`config.mk`:
```
export PLATFORM = asap7
export DESIGN_NAME = csa_accumulator
export DESIGN_NICKNAME = d
export VERILOG_FILES = /design/src/rtl/csa_accumulator.sv
export SDC_FILE = /design/constraint.sdc
export NUM_CORES = 1
export LEC_CHECK = 0
export ABC_AREA = 1
export BUFFER_PORTS_ARGS = -buffer_cell BUFx3_ASAP7_75t_R
export CORE_MARGIN = 1.5
export CORE_UTILIZATION = 53
export CORNER = BC
export CTS_BUF_LIST = BUFx8_ASAP7_75t_R
export DETAILED_ROUTE_END_ITERATION = 8
export PLACE_DENSITY = 0.74
export SLEW_MARGIN = 15
export SYNTH_ARGS = -nofsm -noshare
export SYNTH_HDL_FRONTEND = slang
export SYNTH_SLANG_ARGS = --single-unit
```
`constraint.sdc`:
```
# times in ps, capacitances in fF
create_clock -name clk -period 420 [get_ports clk]
set_clock_uncertainty 5 [all_clocks]
set_input_delay 63 -clock clk [delete_from_list [all_inputs] [get_ports clk]]
set_output_delay 63 -clock clk [all_outputs]
set_load 1 [all_outputs]
```
`src/rtl/csa_accumulator.sv`:
```
// Streaming unsigned multi-operand accumulator: carry-save absorb, chunked ripple resolve, valid/ready result.
// Optional macro CSA_ACC_SAT_EN saturates out_data to all-ones on overflow.
module csa_accumulator #(
  parameter int unsigned WIDTH = 16,
  parameter int unsigned ACCW  = 24,
  parameter int unsigned CHUNK = 8
) (
  input  logic             clk,
  input  logic             rst_n,
  input  logic             in_valid,
  output logic             in_ready,
  input  logic [WIDTH-1:0] in_data,
  input  logic             in_last,
  output logic             out_valid,
  input  logic             out_ready,
  output logic [ACCW-1:0]  out_data,
  output logic             out_ovf
);

  localparam int unsigned NCHUNK = ACCW / CHUNK;
  localparam int unsigned KW     = (NCHUNK > 1) ? $clog2(NCHUNK) : 1;

  typedef enum logic [1:0] {ACCUM, RESOLVE, HOLD} state_t;

  state_t            state, state_next;
  logic [ACCW-1:0]   s, c, result;
  logic [ACCW-1:0]   s_next, c_next, result_next, out_data_next;
  logic              ovf, ovf_next, cin, cin_next;
  logic              in_ready_next, out_valid_next, out_ovf_next;
  logic [KW-1:0]     k, k_next;
  logic [ACCW-1:0]   x, maj;
  logic [CHUNK:0]    csum;
  logic [ACCW+CHUNK-1:0] rshift;

  // Next-state, datapath and output decode.
  always_comb begin
    state_next    = state;
    s_next        = s;
    c_next        = c;
    ovf_next      = ovf;
    result_next   = result;
    cin_next      = cin;
    k_next        = k;
    out_data_next = out_data;
    out_ovf_next  = out_ovf;

    x      = ACCW'(in_data);
    maj    = (s & c) | (s & x) | (c & x);
    csum   = (CHUNK+1)'(s[CHUNK-1:0]) + (CHUNK+1)'(c[CHUNK-1:0]) + (CHUNK+1)'(cin);
    // Resolved chunk enters at the top; after NCHUNK cycles the LSB chunk has reached bit 0.
    rshift = {csum[CHUNK-1:0], result} >> CHUNK;

    case (state)
      ACCUM: begin
        if (in_valid && in_ready) begin
          s_next   = s ^ c ^ x;
          c_next   = {maj[ACCW-2:0], 1'b0};
          ovf_next = ovf | maj[ACCW-1];
          if (in_last) begin
            state_next = RESOLVE;
            k_next     = '0;
            cin_next   = 1'b0;
          end
        end
      end
      RESOLVE: begin
        result_next = rshift[ACCW-1:0];
        s_next      = s >> CHUNK;
        c_next      = c >> CHUNK;
        cin_next    = csum[CHUNK];
        k_next      = k + KW'(1);
        if (k == KW'(NCHUNK - 1)) begin
          ovf_next     = ovf | csum[CHUNK];
          out_ovf_next = ovf | csum[CHUNK];
`ifdef CSA_ACC_SAT_EN
          out_data_next = (ovf | csum[CHUNK]) ? '1 : rshift[ACCW-1:0];
`else
          out_data_next = rshift[ACCW-1:0];
`endif
          k_next       = '0;
          state_next   = HOLD;
        end
      end
      HOLD: begin
        if (out_ready) begin
          s_next     = '0;
          c_next     = '0;
          ovf_next   = 1'b0;
          state_next = ACCUM;
        end
      end
      default: state_next = ACCUM;
    endcase

    in_ready_next  = (state_next == ACCUM);
    out_valid_next = (state_next == HOLD);
  end

  // State and datapath registers with synchronous reset.
  always_ff @(posedge clk) begin
    if (!rst_n) begin
      state     <= ACCUM;
      s         <= '0;
      c         <= '0;
      ovf       <= 1'b0;
      result    <= '0;
      cin       <= 1'b0;
      k         <= '0;
      in_ready  <= 1'b1;
      out_valid <= 1'b0;
      out_data  <= '0;
      out_ovf   <= 1'b0;
    end else begin
      state     <= state_next;
      s         <= s_next;
      c         <= c_next;
      ovf       <= ovf_next;
      result    <= result_next;
      cin       <= cin_next;
      k         <= k_next;
      in_ready  <= in_ready_next;
      out_valid <= out_valid_next;
      out_data  <= out_data_next;
      out_ovf   <= out_ovf_next;
    end
  end

endmodule

```
* Word level (Yosys, flattened, before mapping)
Cells that the tools add are included.
Word-level totals: logic and storage cells 61, register bits 105, output and inout bits 27, bits of input ports 21
Cells by class: equality and inequality tests 8, muxes and demuxes 21, bitwise gates (word level) 9, reduce and logical (&&, ||, !) cells 9, add/subtract/negate cells 3
Operators by type and width (count):
- $pmux 24 s3 | 2
- $mux 24 | 3
- $and 24x16->24 | 2
- $or 24x24->24 | 2
- $and 24x24->24 | 1
- $xor 24x16->24 | 1
- $xor 24x24->24 | 1
- $mux 2 | 7
- $add 8x8->9 | 1
- $add 9x1->9 | 1
- $ne 2x2->1 const B | 4
- $eq 2x2->1 const B | 3
- $pmux 2 s3 | 1
- $reduce_and 3->1 | 2
- $mux 1 | 5
- $logic_not 2->1 | 2
- $pmux 2 s2 | 1
- $reduce_and 4->1 | 1
- $pmux 1 s3 | 1
- $reduce_bool 3->1 | 1
- $add 2x1->2 const B | 1
- $eq 2x1->1 const B | 1
- $or 1x1->1 | 2
- $pmux 1 s2 | 1
- 3 further kinds | 3

* Longest topological paths before layout
Gate-level depths: netlist of the first run.
word-level depth 6, depth in mapped cells 12, depth with buffers taken out 12

* Worst setup path after synthesis of the first run
Ideal clock, no wire load.
kind reg-to-reg, from register s[0], to register result[23], setup time 14.0 ps, slack 176.6 ps, arrival 224.5 ps, clock period less this slack 243.4 ps, path buffers 0, required time 401.0 ps, cell stages (with the launch flop) 13, path through DFFHQNx1 INVx1 FAx1 INVx1 FAx1 INVx1 FAx1 INVx1 NAND3x1 NOR2x1 NOR3x1 OAI21x1 AOI21x1
On the way: longest elaborated chain between the ends 2
Ends and longest elaborated chain:
- from (decl) | RTL line 26 | logic [ACCW-1:0] s, c, result;
- from (signal assigned) | RTL line 115 | s <= s_next;
- $add 8x8->9 | RTL line 49 | csum = (CHUNK+1)'(s[CHUNK-1:0]) + (CHUNK+1)'(c[CHUNK-1:0]) + (CHUNK+1)'(cin);
- $add 9x1->9 | RTL line 49
- to (signal assigned) | RTL line 118 | result <= result_next;
- to (decl) | RTL line 26
Every way passes these cells. A chain may end at the register's enable or synchronous reset.

* Final worst setup path of the first run
from register state[0], to register out_data[18]
On the way: longest elaborated chain between the ends 2
Ends and longest elaborated chain:
- from (decl) | RTL line 25 | state_t state, state_next;
- from (signal assigned) | RTL line 114 | state <= state_next;
- $eq 2x1->1 | RTL line 53 | case (state)
- $reduce_and 2->1 (no source line)
- to (signal assigned) | RTL line 123 | out_data <= out_data_next;
- to (decl) | RTL line 16 | output logic [ACCW-1:0] out_data,
Every way passes these cells.

==> results of run 1 <==
[layer usage]
metal	vias to the layer above	routed length, um	track usage
M1	2096	-	-
M2	2798	544	0.160
M3	181	672	0.153
M4	40	66	0.0158
M5	0	47	0.0278
M6	0	0	0
M7	-	0	0
[layout make-up]
type / count / area, um2
clock buffer: 9 / 1.57
inverter: 104 / 4.64
tap: 88 / 2.57
fill: 735 / 59.7
clock inverter: 7 / 0.569
timing repair buffer: 50 / 4.37
sequential: 96 / 28.0
multi-input combinational: 394 / 41.0
[cells by family after synthesis]
| kind of cell | count (synthesis) | synth area share |
|---|---|---|
| compound gates | 257 | 0.345 |
| xor+xnor | 22 | 0.0461 |
| fa+ha+maj | 9 | 0.0183 |
| buf+inv | 140 | 0.0988 |
| flops | 96 | 0.366 |
| simple gates | 106 | 0.126 |
[power by group through the flow]
stage / Combinational, mW / Sequential [mW] / Clock, mW
2_1_floorplan: 0.238 / 0.422 / 0
6_report: 0.260 / 0.415 / 0.237
5_1_grt: 0.272 / 0.417 / 0.248
4_1_cts: 0.260 / 0.415 / 0.238
3_5_place_dp: 0.258 / 0.427 / 0
3_3_place_gp: 0.256 / 0.426 / 0
[state kept, by name (all words and copies together), names as in the netlist]
register   cells
k              2
out_ovf        1
c             24
cin            1
s             24
out_valid      1
result        16
out_data      24
ovf            1
state          1
in_ready       1
[critical path, cell delays in order (launching register included)]
cell	delay [ps]
DFFHQNx1	46
INVx1	19
NAND2x2	60
INVx2	14
AND2x4	30
INVx2	37
OA21x2	26
OA21x2	16
[stage by stage]
stage	total power, mW	setup WS, ps	hold WS (ps)
floorplan	0.660	177	39.1
global placement	0.682	147	40.2
detailed placement	0.685	142	40.4
CTS	0.914	146	35.3
global route	0.936	137	35.4
finish	0.911	148	36.5
[worst paths after layout]
kind,startpoint,to,slack (ps)
worst max-delay path,state[0],out_data[18],148
worst min-delay path,in_data[7],s[7],36
worst max register to register,state[0],out_data[18],148
worst min register to register,result[22],result[22],41
[cells in the final DEF, fill, tap and decap left out, types with 8 or more instances in the layout]
| cell | netlist | layout |
|---|---|---|
| AOI21x1 | 38 | 38 |
| DFFHQNx1 | 96 | 96 |
| AND3x1 | 16 | 16 |
| NAND2x1 | 34 | 34 |
| AO21x1 | 70 | 70 |
| OA21x2 | 108 | 108 |
| OA211x2 | 8 | 8 |
| BUFx8 | 0 | 9 |
| AND2x2 | 11 | 11 |
| XOR2x2 | 16 | 16 |
| BUFx3 | 8 | 50 |
| NOR2x1 | 36 | 36 |
| INVx1 | 99 | 99 |
| OAI21x1 | 29 | 29 |
==> metrics.md, run 1 <==
| Metric | Value |
|---|---|
| Outcome | `complete, no violations` |
| Gr usage total | `0.0735` |
| Final Instance Count excl. Fillers | `around 750` |
| Largest net degree at the start of global routing | `66` |
| Area Growth Syn to Fin | `8.03%` |
| Clock slew at reported path FFs | `approximately 14 ps` |
| Flop pwr share | `0.455` |
| Power Dens Cells | `roughly 11000 mW/mm2` |
| Grt ovf | `0` |
| PortBufs | `47` |
| Drt wl/cell | `between 1.5 and 2 um` |
| Cell Area, Synth | `76.6 um2` |
| Unrepaired setup endpoints after global routing | `no` |
| Die X | `15.0 um` |
| Count leader, synth | `OA21x2` |
| Vias in the first global route | `just under 5000` |
| Via density per instance | `just under 7` |
| Area of the core | `approximately 140 um2` |
| Placed cell areas | `approximately 81 um2` |
| Post-layout net count | `~680` |
| Hold/Removal Path Class | `in -> reg` |
| Min Tclk post-route | `approximately 270 ps` |
| CTS tree | `built` |
| Antenna viol nets, final | `0` |
| Avg Inst Size Synth | `0.122 um2` |
| Final Hold Vio Count | `0` |
| Post-CTS sizing | `0` |
| Combinational power share | `0.285` |
| Post-synth top area cell | `DFFHQNx1` |
| Switching pwr | `0.291 mW` |
| Seq/Total Area, Yosys | `0.366` |
| Least-Margin Pin Slew | `between 150 and 200 ps` |
| Crit Path Category | `reg -> reg` |
| Clk root buf | `BUFx8` |
| Post-CTS Hold Buffers | `0` |
| Total wire length | `between 1000 and 1500 um` |
| Die Ht | `about 15 um` |
| Fmax | `around 3700 MHz` |
| Post-synth top area share | `0.366` |
| Startpoint types | `flop` |
| Cell Int Power | `between 0.6 and 0.7 mW` |
| DRT iter0 DRCs | `120` |
| Crit share post-route | `0.648` |
| Share of cells above drive strength 1 | `0.350` |
| Pins Over Slew Limit | `0` |
| Setup TNS | `0 ps` |
| Vias | `5115` |
| Worst vdd ir | `around 2500 uV` |
| CP Capture Type | `flop` |
| Warnings, synthesis | `1` |
| Latest clock arrival within the worst-skew pair | `approximately 42 ps` |
| Clock Sinks | `96` |
| Asr flop ratio synth | `0` |
| Clock Power Share | `0.260` |
| First-pass GRT wire length | `approximately 2200 um` |
| Post-CTS Setup Repair Bufs | `0` |
| Worst-case clock buffer depth | `2` |
| CTS Buf Count | `9` |
| # DRC | `0` |
| Main flop type after synthesis | `DFFHQNx1` |
| Slew HR | `0.511` |
| Placer Congestion | `around 0.52` |
| Drt pass-1 iters | `2` |
| Syn Nets | `between 600 and 700` |
| Worst endpoint data arrival time | `302 ps` |
| Lkg Pwr | `between 50 and 60 nW` |
| Commonest cells in the netlist | `108 x OA21x2, 99 x INVx1, 96 x DFFHQNx1` |
| Max_cap viols | `0` |
| Synth cell types | `30` |
| Final instance area | `approximately 83 um2` |
| Antenna cells | `0` |
| FF+latch count, synth | `between 90 and 100` |
| Hold Path Stages | `3` |
| H-tree lvl count | `3` |
| Die Area | `226 um2` |
| Final core occ | `0.581` |
| Largest cells by area after synthesis | `DFFHQNx1 37%, OA21x2 14%, AO21x1 8.0%` |
| # rows | `44` |
| Critical Path Fanout Max | `42` |
| Setup-failing EPs final | `0` |
| IO Pins | `between 40 and 50` |
| Starting density of the core | `0.538` |
| Sw Ratio | `0.319` |
| Worst R2R Path Depth | `7` |
| Syn Inst Count | `630` |
| Worst Path Required | `around 450 ps` |
| Placed cell count | `732` |
| HPWL Detailed | `900 um` |
Power figures use the tool's default switching activity.
==> run 2: changes to the inputs <==
--- a/config.mk
+++ b/config.mk
@@ -12,7 +12,7 @@
 export CORNER = BC
 export CTS_BUF_LIST = BUFx8_ASAP7_75t_R
 export DETAILED_ROUTE_END_ITERATION = 8
-export PLACE_DENSITY = 0.74
+export PLACE_DENSITY = 0.77
 export SLEW_MARGIN = 15
 export SYNTH_ARGS = -nofsm -noshare
 export SYNTH_HDL_FRONTEND = slang
==> constraint.sdc (replaced) <==
# times in ps, capacitances in fF
create_clock -name clk -period 240 [get_ports clk]
set_clock_uncertainty 5 [all_clocks]
set_input_delay 36 -clock clk [delete_from_list [all_inputs] [get_ports clk]]
set_output_delay 36 -clock clk [all_outputs]
set_load 1 [all_outputs]
==> run 2 against run 1 <==
Maximum frequency increased by 16%. Critical endpoint is now result[23]. Count of clock-buffer cells in the layout is the same. Non-clock buffer count up 12. Combinational power up 78%. Die area is the same. Register-to-register slack lost 140 ps. Sequential share of layout area fell by 0.55 points. Critical path depth is 5 higher. Via count grew 1.0%. Routed wire length increased by 1.8%. Total power is 76% higher.
==> metrics.md, run 2 (synthesis gave the netlist of run 1 again) <==
| Metric | Value |
|---|---|
| Post-layout net count | `between 600 and 700` |
| # DRC | `0` |
| Min-Delay Endpoint | `s[7]` |
| Most frequent cells in the layout | `108 x OA21x2, 97 x INVx1, 96 x DFFHQNx1, 70 x AO21x1, 57 x BUFx3` |
| Routed length on M4 | `around 80 um` |
| Area of the core | `~140 um2` |
| Placed cell areas | `approximately 82 um2` |
| Hold Path Stages | `3` |
| H-tree lvl count | `3` |
| Clk root buf | `BUFx8` |
| First-pass GRT wire length | `2290 um` |
| Worst endpoint data arrival time | `260 ps` |
| Antenna viol nets, final | `0` |
| Largest net degree at the start of global routing | `65` |
| Critical Path Fanout Max | `2` |
| Share of cells above drive strength 1 | `0.365` |
| CTS tree | `built` |
| Crit Path Category | `reg -> reg` |
| IO Pins | `48` |
| Setup-failing EPs final | `0` |
| CTS Buf Count | `9` |
| Crit share post-route | `0.981` |
| FF-to-FF End | `result[23]` |
| Lkg Pwr | `54.3 nW` |
| Final Hold Vio Count | `0` |
| Via density per instance | `around 7` |
| Worst vdd ir | `a little under 5000 uV` |
| Die X | `~15 um` |
| Drt wl/cell | `1.78 um` |
| PortBufs | `47` |
| Biggest regs | `c (24), out_data (24), s (24)` |
| DRT iter0 DRCs | `77` |
| Clock Sinks | `96` |
| Antenna cells | `0` |
| Fmax | `about 4200 MHz` |
| Least-Margin Pin Slew | `roughly 95 ps` |
| M2 WL | `between 500 and 600 um` |
| Gr usage total | `0.0758` |
| Final hold slack | `just under 9 ps` |
| Pins Over Slew Limit | `0` |
| CP Capture Type | `flop` |
| Die Ht | `between 15 and 20 um` |
| Final instance area | `approximately 84 um2` |
| Area Growth Syn to Fin | `9.82%` |
| # rows | `44` |
| HPWL Detailed | `around 940 um` |
| FILL cells | `just under 800` |
| Power Dens Cells | `around 19000 mW/mm2` |
| Vias in the first global route | `4987` |
| Latest clock arrival within the worst-skew pair | `between 40 and 50 ps` |
| Worst Path Required | `between 200 and 300 ps` |
| Setup TNS | `0 ps` |
| WL M3 | `approximately 680 um` |
| Clock slew at reported path FFs | `around 14 ps` |
| Post-CTS Hold Buffers | `0` |
| Drt pass-1 iters | `4` |
| Worst-case clock buffer depth | `2` |
| Starting density of the core | `0.538` |
| Hold Crit Start | `in_data[7]` |
| Outcome | `complete, no violations` |
| Most common cell after layout, fill and taps aside | `OA21x2` |
| Slew HR | `0.703` |
| Placer Congestion | `0.516` |
| Total wire length | `1350 um` |
| Die Area | `226 um2` |
| Worst R2R Path Depth | `12` |
| Vias | `5166` |
| Startpoint types | `flop` |
| R2R Path Start | `s[0]` |
| Max_cap viols | `0` |
| Hold/Removal Path Class | `in -> reg` |
| FF-to-FF setup slack | `5 ps` |
| Grt ovf | `0` |
| Min Tclk post-route | `about 240 ps` |
| Unrepaired setup endpoints after global routing | `yes` |
## run 2: changes by cell type in the layout (fill, tap and decap cells not counted), sizes merged
cell,delta
BUF,+12
## run 2: repair_timing
action / in CTS / in global routing
pin swaps: 1 / 3
gates resized for setup: 0 / 0
setup endpoints to repair: 2 / 4
setup buffers: 0 / 1
## run 2: metrics by stage
stage,instances,worst slack (ps),power (mW),util
3_3_place_gp,743,4.62,1.20,0.575
4_1_cts,759,0.272,1.60,0.590
5_1_grt,760,-6.88,1.65,0.591
6_report,760,4.54,1.60,0.591
2_1_floorplan,630,0.122,1.16,-
3_5_place_dp,743,2.92,1.21,0.575
## run 2: final cells by class
type,instances,area (um2),area share
Clock inverter,7,0.569,0.00676
Sequential cell,96,28.0,0.333
Multi-Input combinational cell,394,41.0,0.488
Timing Repair Buffer,62,5.72,0.0679
Tap cell,88,2.57,0.0305
Clock buffer,9,1.57,0.0187
Inverter,104,4.67,0.0555
## run 2: worst max-delay path by stage
stage / start / end / depth (start not counted)
finish: s[0] / result[23] / 12
global route: s[0] / result[23] / 12
CTS: s[0] / result[23] / 12
detailed placement: s[0] / result[23] / 12
global placement: s[0] / result[23] / 12
floorplan: s[0] / result[23] / 12
## run 2: worst max-delay path, cell delays in order, from the launching register on
cell and delay [ps]:
DFFHQNx1 42, INVx2 10, FAx1 17, INVx1 12
FAx1 17, INVx1 16, FAx1 22, INVx1 15
NAND3x1 19, NOR2x1 13, NOR3x1 14, OAI21x1 10
AOI21x1 11
## run 2: power breakdown
part / total (mW) / leakage (nW) / internal [mW] / switching, mW
clock network: 0.413 / 1.78 / 0.187 / 0.226
registers: 0.726 / 15.6 / 0.676 / 0.0500
logic: 0.463 / 36.9 / 0.228 / 0.236
total: 1.60 / 54.3 / 1.09 / 0.512
## run 2: metal layers
| layer | GRT usage | up-vias | part of all wire |
|---|---|---|---|
| M7 | 0 | - | 0 |
| M6 | 0 | 0 | 0 |
| M5 | 0.0226 | 0 | 0.027 |
| M4 | 0.0182 | 31 | 0.059 |
| M3 | 0.157 | 198 | 0.50 |
| M2 | 0.169 | 2817 | 0.41 |
| M1 | - | 2120 | - |
==> run 3: changes to the inputs <==
--- a/config.mk
+++ b/config.mk
@@ -12,7 +12,7 @@
 export CORNER = BC
 export CTS_BUF_LIST = BUFx8_ASAP7_75t_R
 export DETAILED_ROUTE_END_ITERATION = 8
-export PLACE_DENSITY = 0.77
+export PLACE_DENSITY = 0.74
 export SLEW_MARGIN = 15
 export SYNTH_ARGS = -nofsm -noshare
 export SYNTH_HDL_FRONTEND = slang
==> constraint.sdc (replaced) <==
# times in ps, capacitances in fF
create_clock -name clk -period 220 [get_ports clk]
set_clock_uncertainty 5 [all_clocks]
set_input_delay 33 -clock clk [delete_from_list [all_inputs] [get_ports clk]]
set_output_delay 33 -clock clk [all_outputs]
set_load 1 [all_outputs]
==> run 3 against run 2 <==
The run now ends with negative setup slack unresolved. Flip-flop and latch count unchanged. Global-route usage down 0.14 points. Setup slack worse by 18 ps. Combinational power up 11%. First-iteration DRC count up 60%. Clock power up 19%. Worst hold slack worse by 2.5 ps. Critical path depth unchanged. Cell area up 1.5%. Sequential power up 9.0%.
==> metrics.md, run 3 (synthesis gave the netlist of run 1 again) <==
| Metric | Value |
|---|---|
| Outcome | `complete, but fails checks` |
| Failing checks | `negative setup slack` |
| Die Area | `226 um2` |
| Biggest regs | `c (24), out_data (24), s (24)` |
| Antenna cells | `0` |
| WL M3 | `678 um` |
| Clk root buf | `BUFx8` |
| DRT iter0 DRCs | `123` |
| Setup-failing EPs final | `6` |
| Largest net degree at the start of global routing | `44` |
| Clock Sinks | `between 90 and 100` |
| HPWL Detailed | `about 950 um` |
| Final Instance Count excl. Fillers | `around 770` |
| Area Growth Syn to Fin | `11.5%` |
| Multi-input logic area | `around 41 um2` |
| CP Capture Type | `flop` |
| Placed cell count | `750` |
| Worst Path Required | `246 ps` |
| H-tree lvl count | `3` |
| Latest clock arrival within the worst-skew pair | `~42 ps` |
| Post-CTS sizing | `0` |
| Worst-case clock buffer depth | `2` |
| Hold/Removal Path Class | `in -> reg` |
| Die Ht | `around 15 um` |
| Startpoint types | `flop` |
| Critical Path Fanout Max | `2` |
| Max_cap viols | `0` |
| Vias in the first global route | `5018` |
| Pins Over Slew Limit | `0` |
| FF/Latch Area | `around 28 um2` |
| Lkg Pwr | `roughly 56 nW` |
| Grt ovf | `0` |
| M2 WL | `between 500 and 600 um` |
| Unrepaired setup endpoints after global routing | `yes` |
| Vias | `roughly 5200` |
| Gr usage total | `0.0744` |
| Fmax | `4290 MHz` |
| Min Tclk post-route | `roughly 230 ps` |
| Placer Congestion | `roughly 0.52` |
| # DRC | `0` |
| Crit Path Category | `reg -> reg` |
| Cell Chain, Critical Path | `INVx2 > FAx1 > INVx1 > FAx1 > INVx1 > FAx1 > INVx1 > NAND3x1 > NOR2x1 > NOR3x1 > OAI21x1 > AOI21x1` |
| Worst vdd ir | `5530 uV` |
| Final Hold Vio Count | `0` |
| Most common cell after layout, fill and taps aside | `OA21x2` |
| Die X | `between 15 and 20 um` |
| Final core occ | `0.600` |
| Crit share post-route | `1.06` |
| Clock slew at reported path FFs | `roughly 14 ps` |
| CTS tree | `built` |
| Antenna viol nets, final | `0` |
| IO Pins | `48` |
| PortBufs | `between 40 and 50` |
| Fin worst setup slack | `-13.0 ps` |
| Via density per instance | `a little under 7` |
| Slew HR | `0.741` |
| Routed length on M4 | `83 um` |
| Share of cells above drive strength 1 | `0.372` |
| Slowest-stage cell, CP | `DFFHQNx1` |
| Drt pass-1 iters | `2` |
| Crit-path max cell delay | `42 ps` |
| Drt wl/cell | `approximately 1.8 um` |
| Post-CTS Hold Buffers | `0` |
| CTS Buf Count | `9` |
| Post-layout net count | `approximately 700` |
| Most frequent cells in the layout | `108 x OA21x2, 97 x INVx1, 96 x DFFHQNx1, 70 x AO21x1, 60 x BUFx3` |
| Worst endpoint data arrival time | `259 ps` |
| First-pass GRT wire length | `roughly 2300 um` |
| Least-Margin Pin Slew | `~83 ps` |
| # rows | `44` |
| Starting density of the core | `0.538` |
| Area of the core | `about 140 um2` |
| Total wire length | `1360 um` |
| Max layer used | `M5` |
| Power Dens Cells | `around 21000 mW/mm2` |
| FILL cells | `between 700 and 800` |
## run 3: changes by cell type in the layout (fill, tap and decap cells not counted), sizes merged
cell,previous run,this run
BUF,71,82
INV,111,108
## run 3: area by class of cell
type | count | area share
Inverter | 104 | 0.0546
Clock inverter | 4 | 0.00376
Clock buffer | 12 | 0.0246
Multi-Input combinational cell | 394 | 0.481
Tap cell | 88 | 0.0301
Timing Repair Buffer | 70 | 0.0786
Sequential cell | 96 | 0.328
## run 3: repair_timing
action,4_1_cts,5_1_grt
pin swaps,6,10
setup buffers,3,1
endpoints found under the setup margin,6,13
hold endpoints to repair,0,0
## run 3: critical path, delay by kind of cell, from the launching register on
family | cells | cell delay (ps)
compound gates | 2 | 19
fa+ha+maj | 3 | 57
buf+inv | 4 | 53
flops | 1 | 42
simple gates | 3 | 46
## run 3: routing by layer
layer / GRT usage / up-vias
M4: 0.0165 / 33
M7: 0 / -
M3: 0.157 / 198
M6: 0 / 0
M2: 0.166 / 2869
M5: 0.0205 / 0
M1: - / 2136
## run 3: worst paths after layout
kind	startpoint	to	slack, ps	cells past startpoint
worst max register to register	s[0]	out_data[23]	-13	12
worst max-delay path	s[0]	out_data[23]	-13	12
worst min register to register	result[13]	out_data[5]	40	2
worst min-delay path	in_data[2]	s[2]	6	3
## run 3: power breakdown
| group | total [mW] | leakage [nW] | internal, mW | switching (mW) |
|---|---|---|---|---|
| Combinational | 0.514 | 38.1 | 0.256 | 0.259 |
| Sequential | 0.791 | 15.6 | 0.738 | 0.0535 |
| Clock | 0.493 | 2.05 | 0.257 | 0.237 |
| Total | 1.80 | 55.8 | 1.25 | 0.549 |
## run 3: metrics by stage
stage                     worst slack [ps]  hold slack, ps  area, um2  setup TNS, ps  power (mW)
after floorplan                      -17.7            35.4       76.6          -86.0        1.26
after global placement               -12.6            40.1       82.8          -54.2        1.32
after detailed placement             -15.0            40.5       82.8          -65.7        1.32
after CTS                            -13.1            5.02       85.5          -65.8        1.80
after global routing                 -24.3            5.28       85.4           -130        1.85
final                                -13.0            6.20       85.4          -61.8        1.80
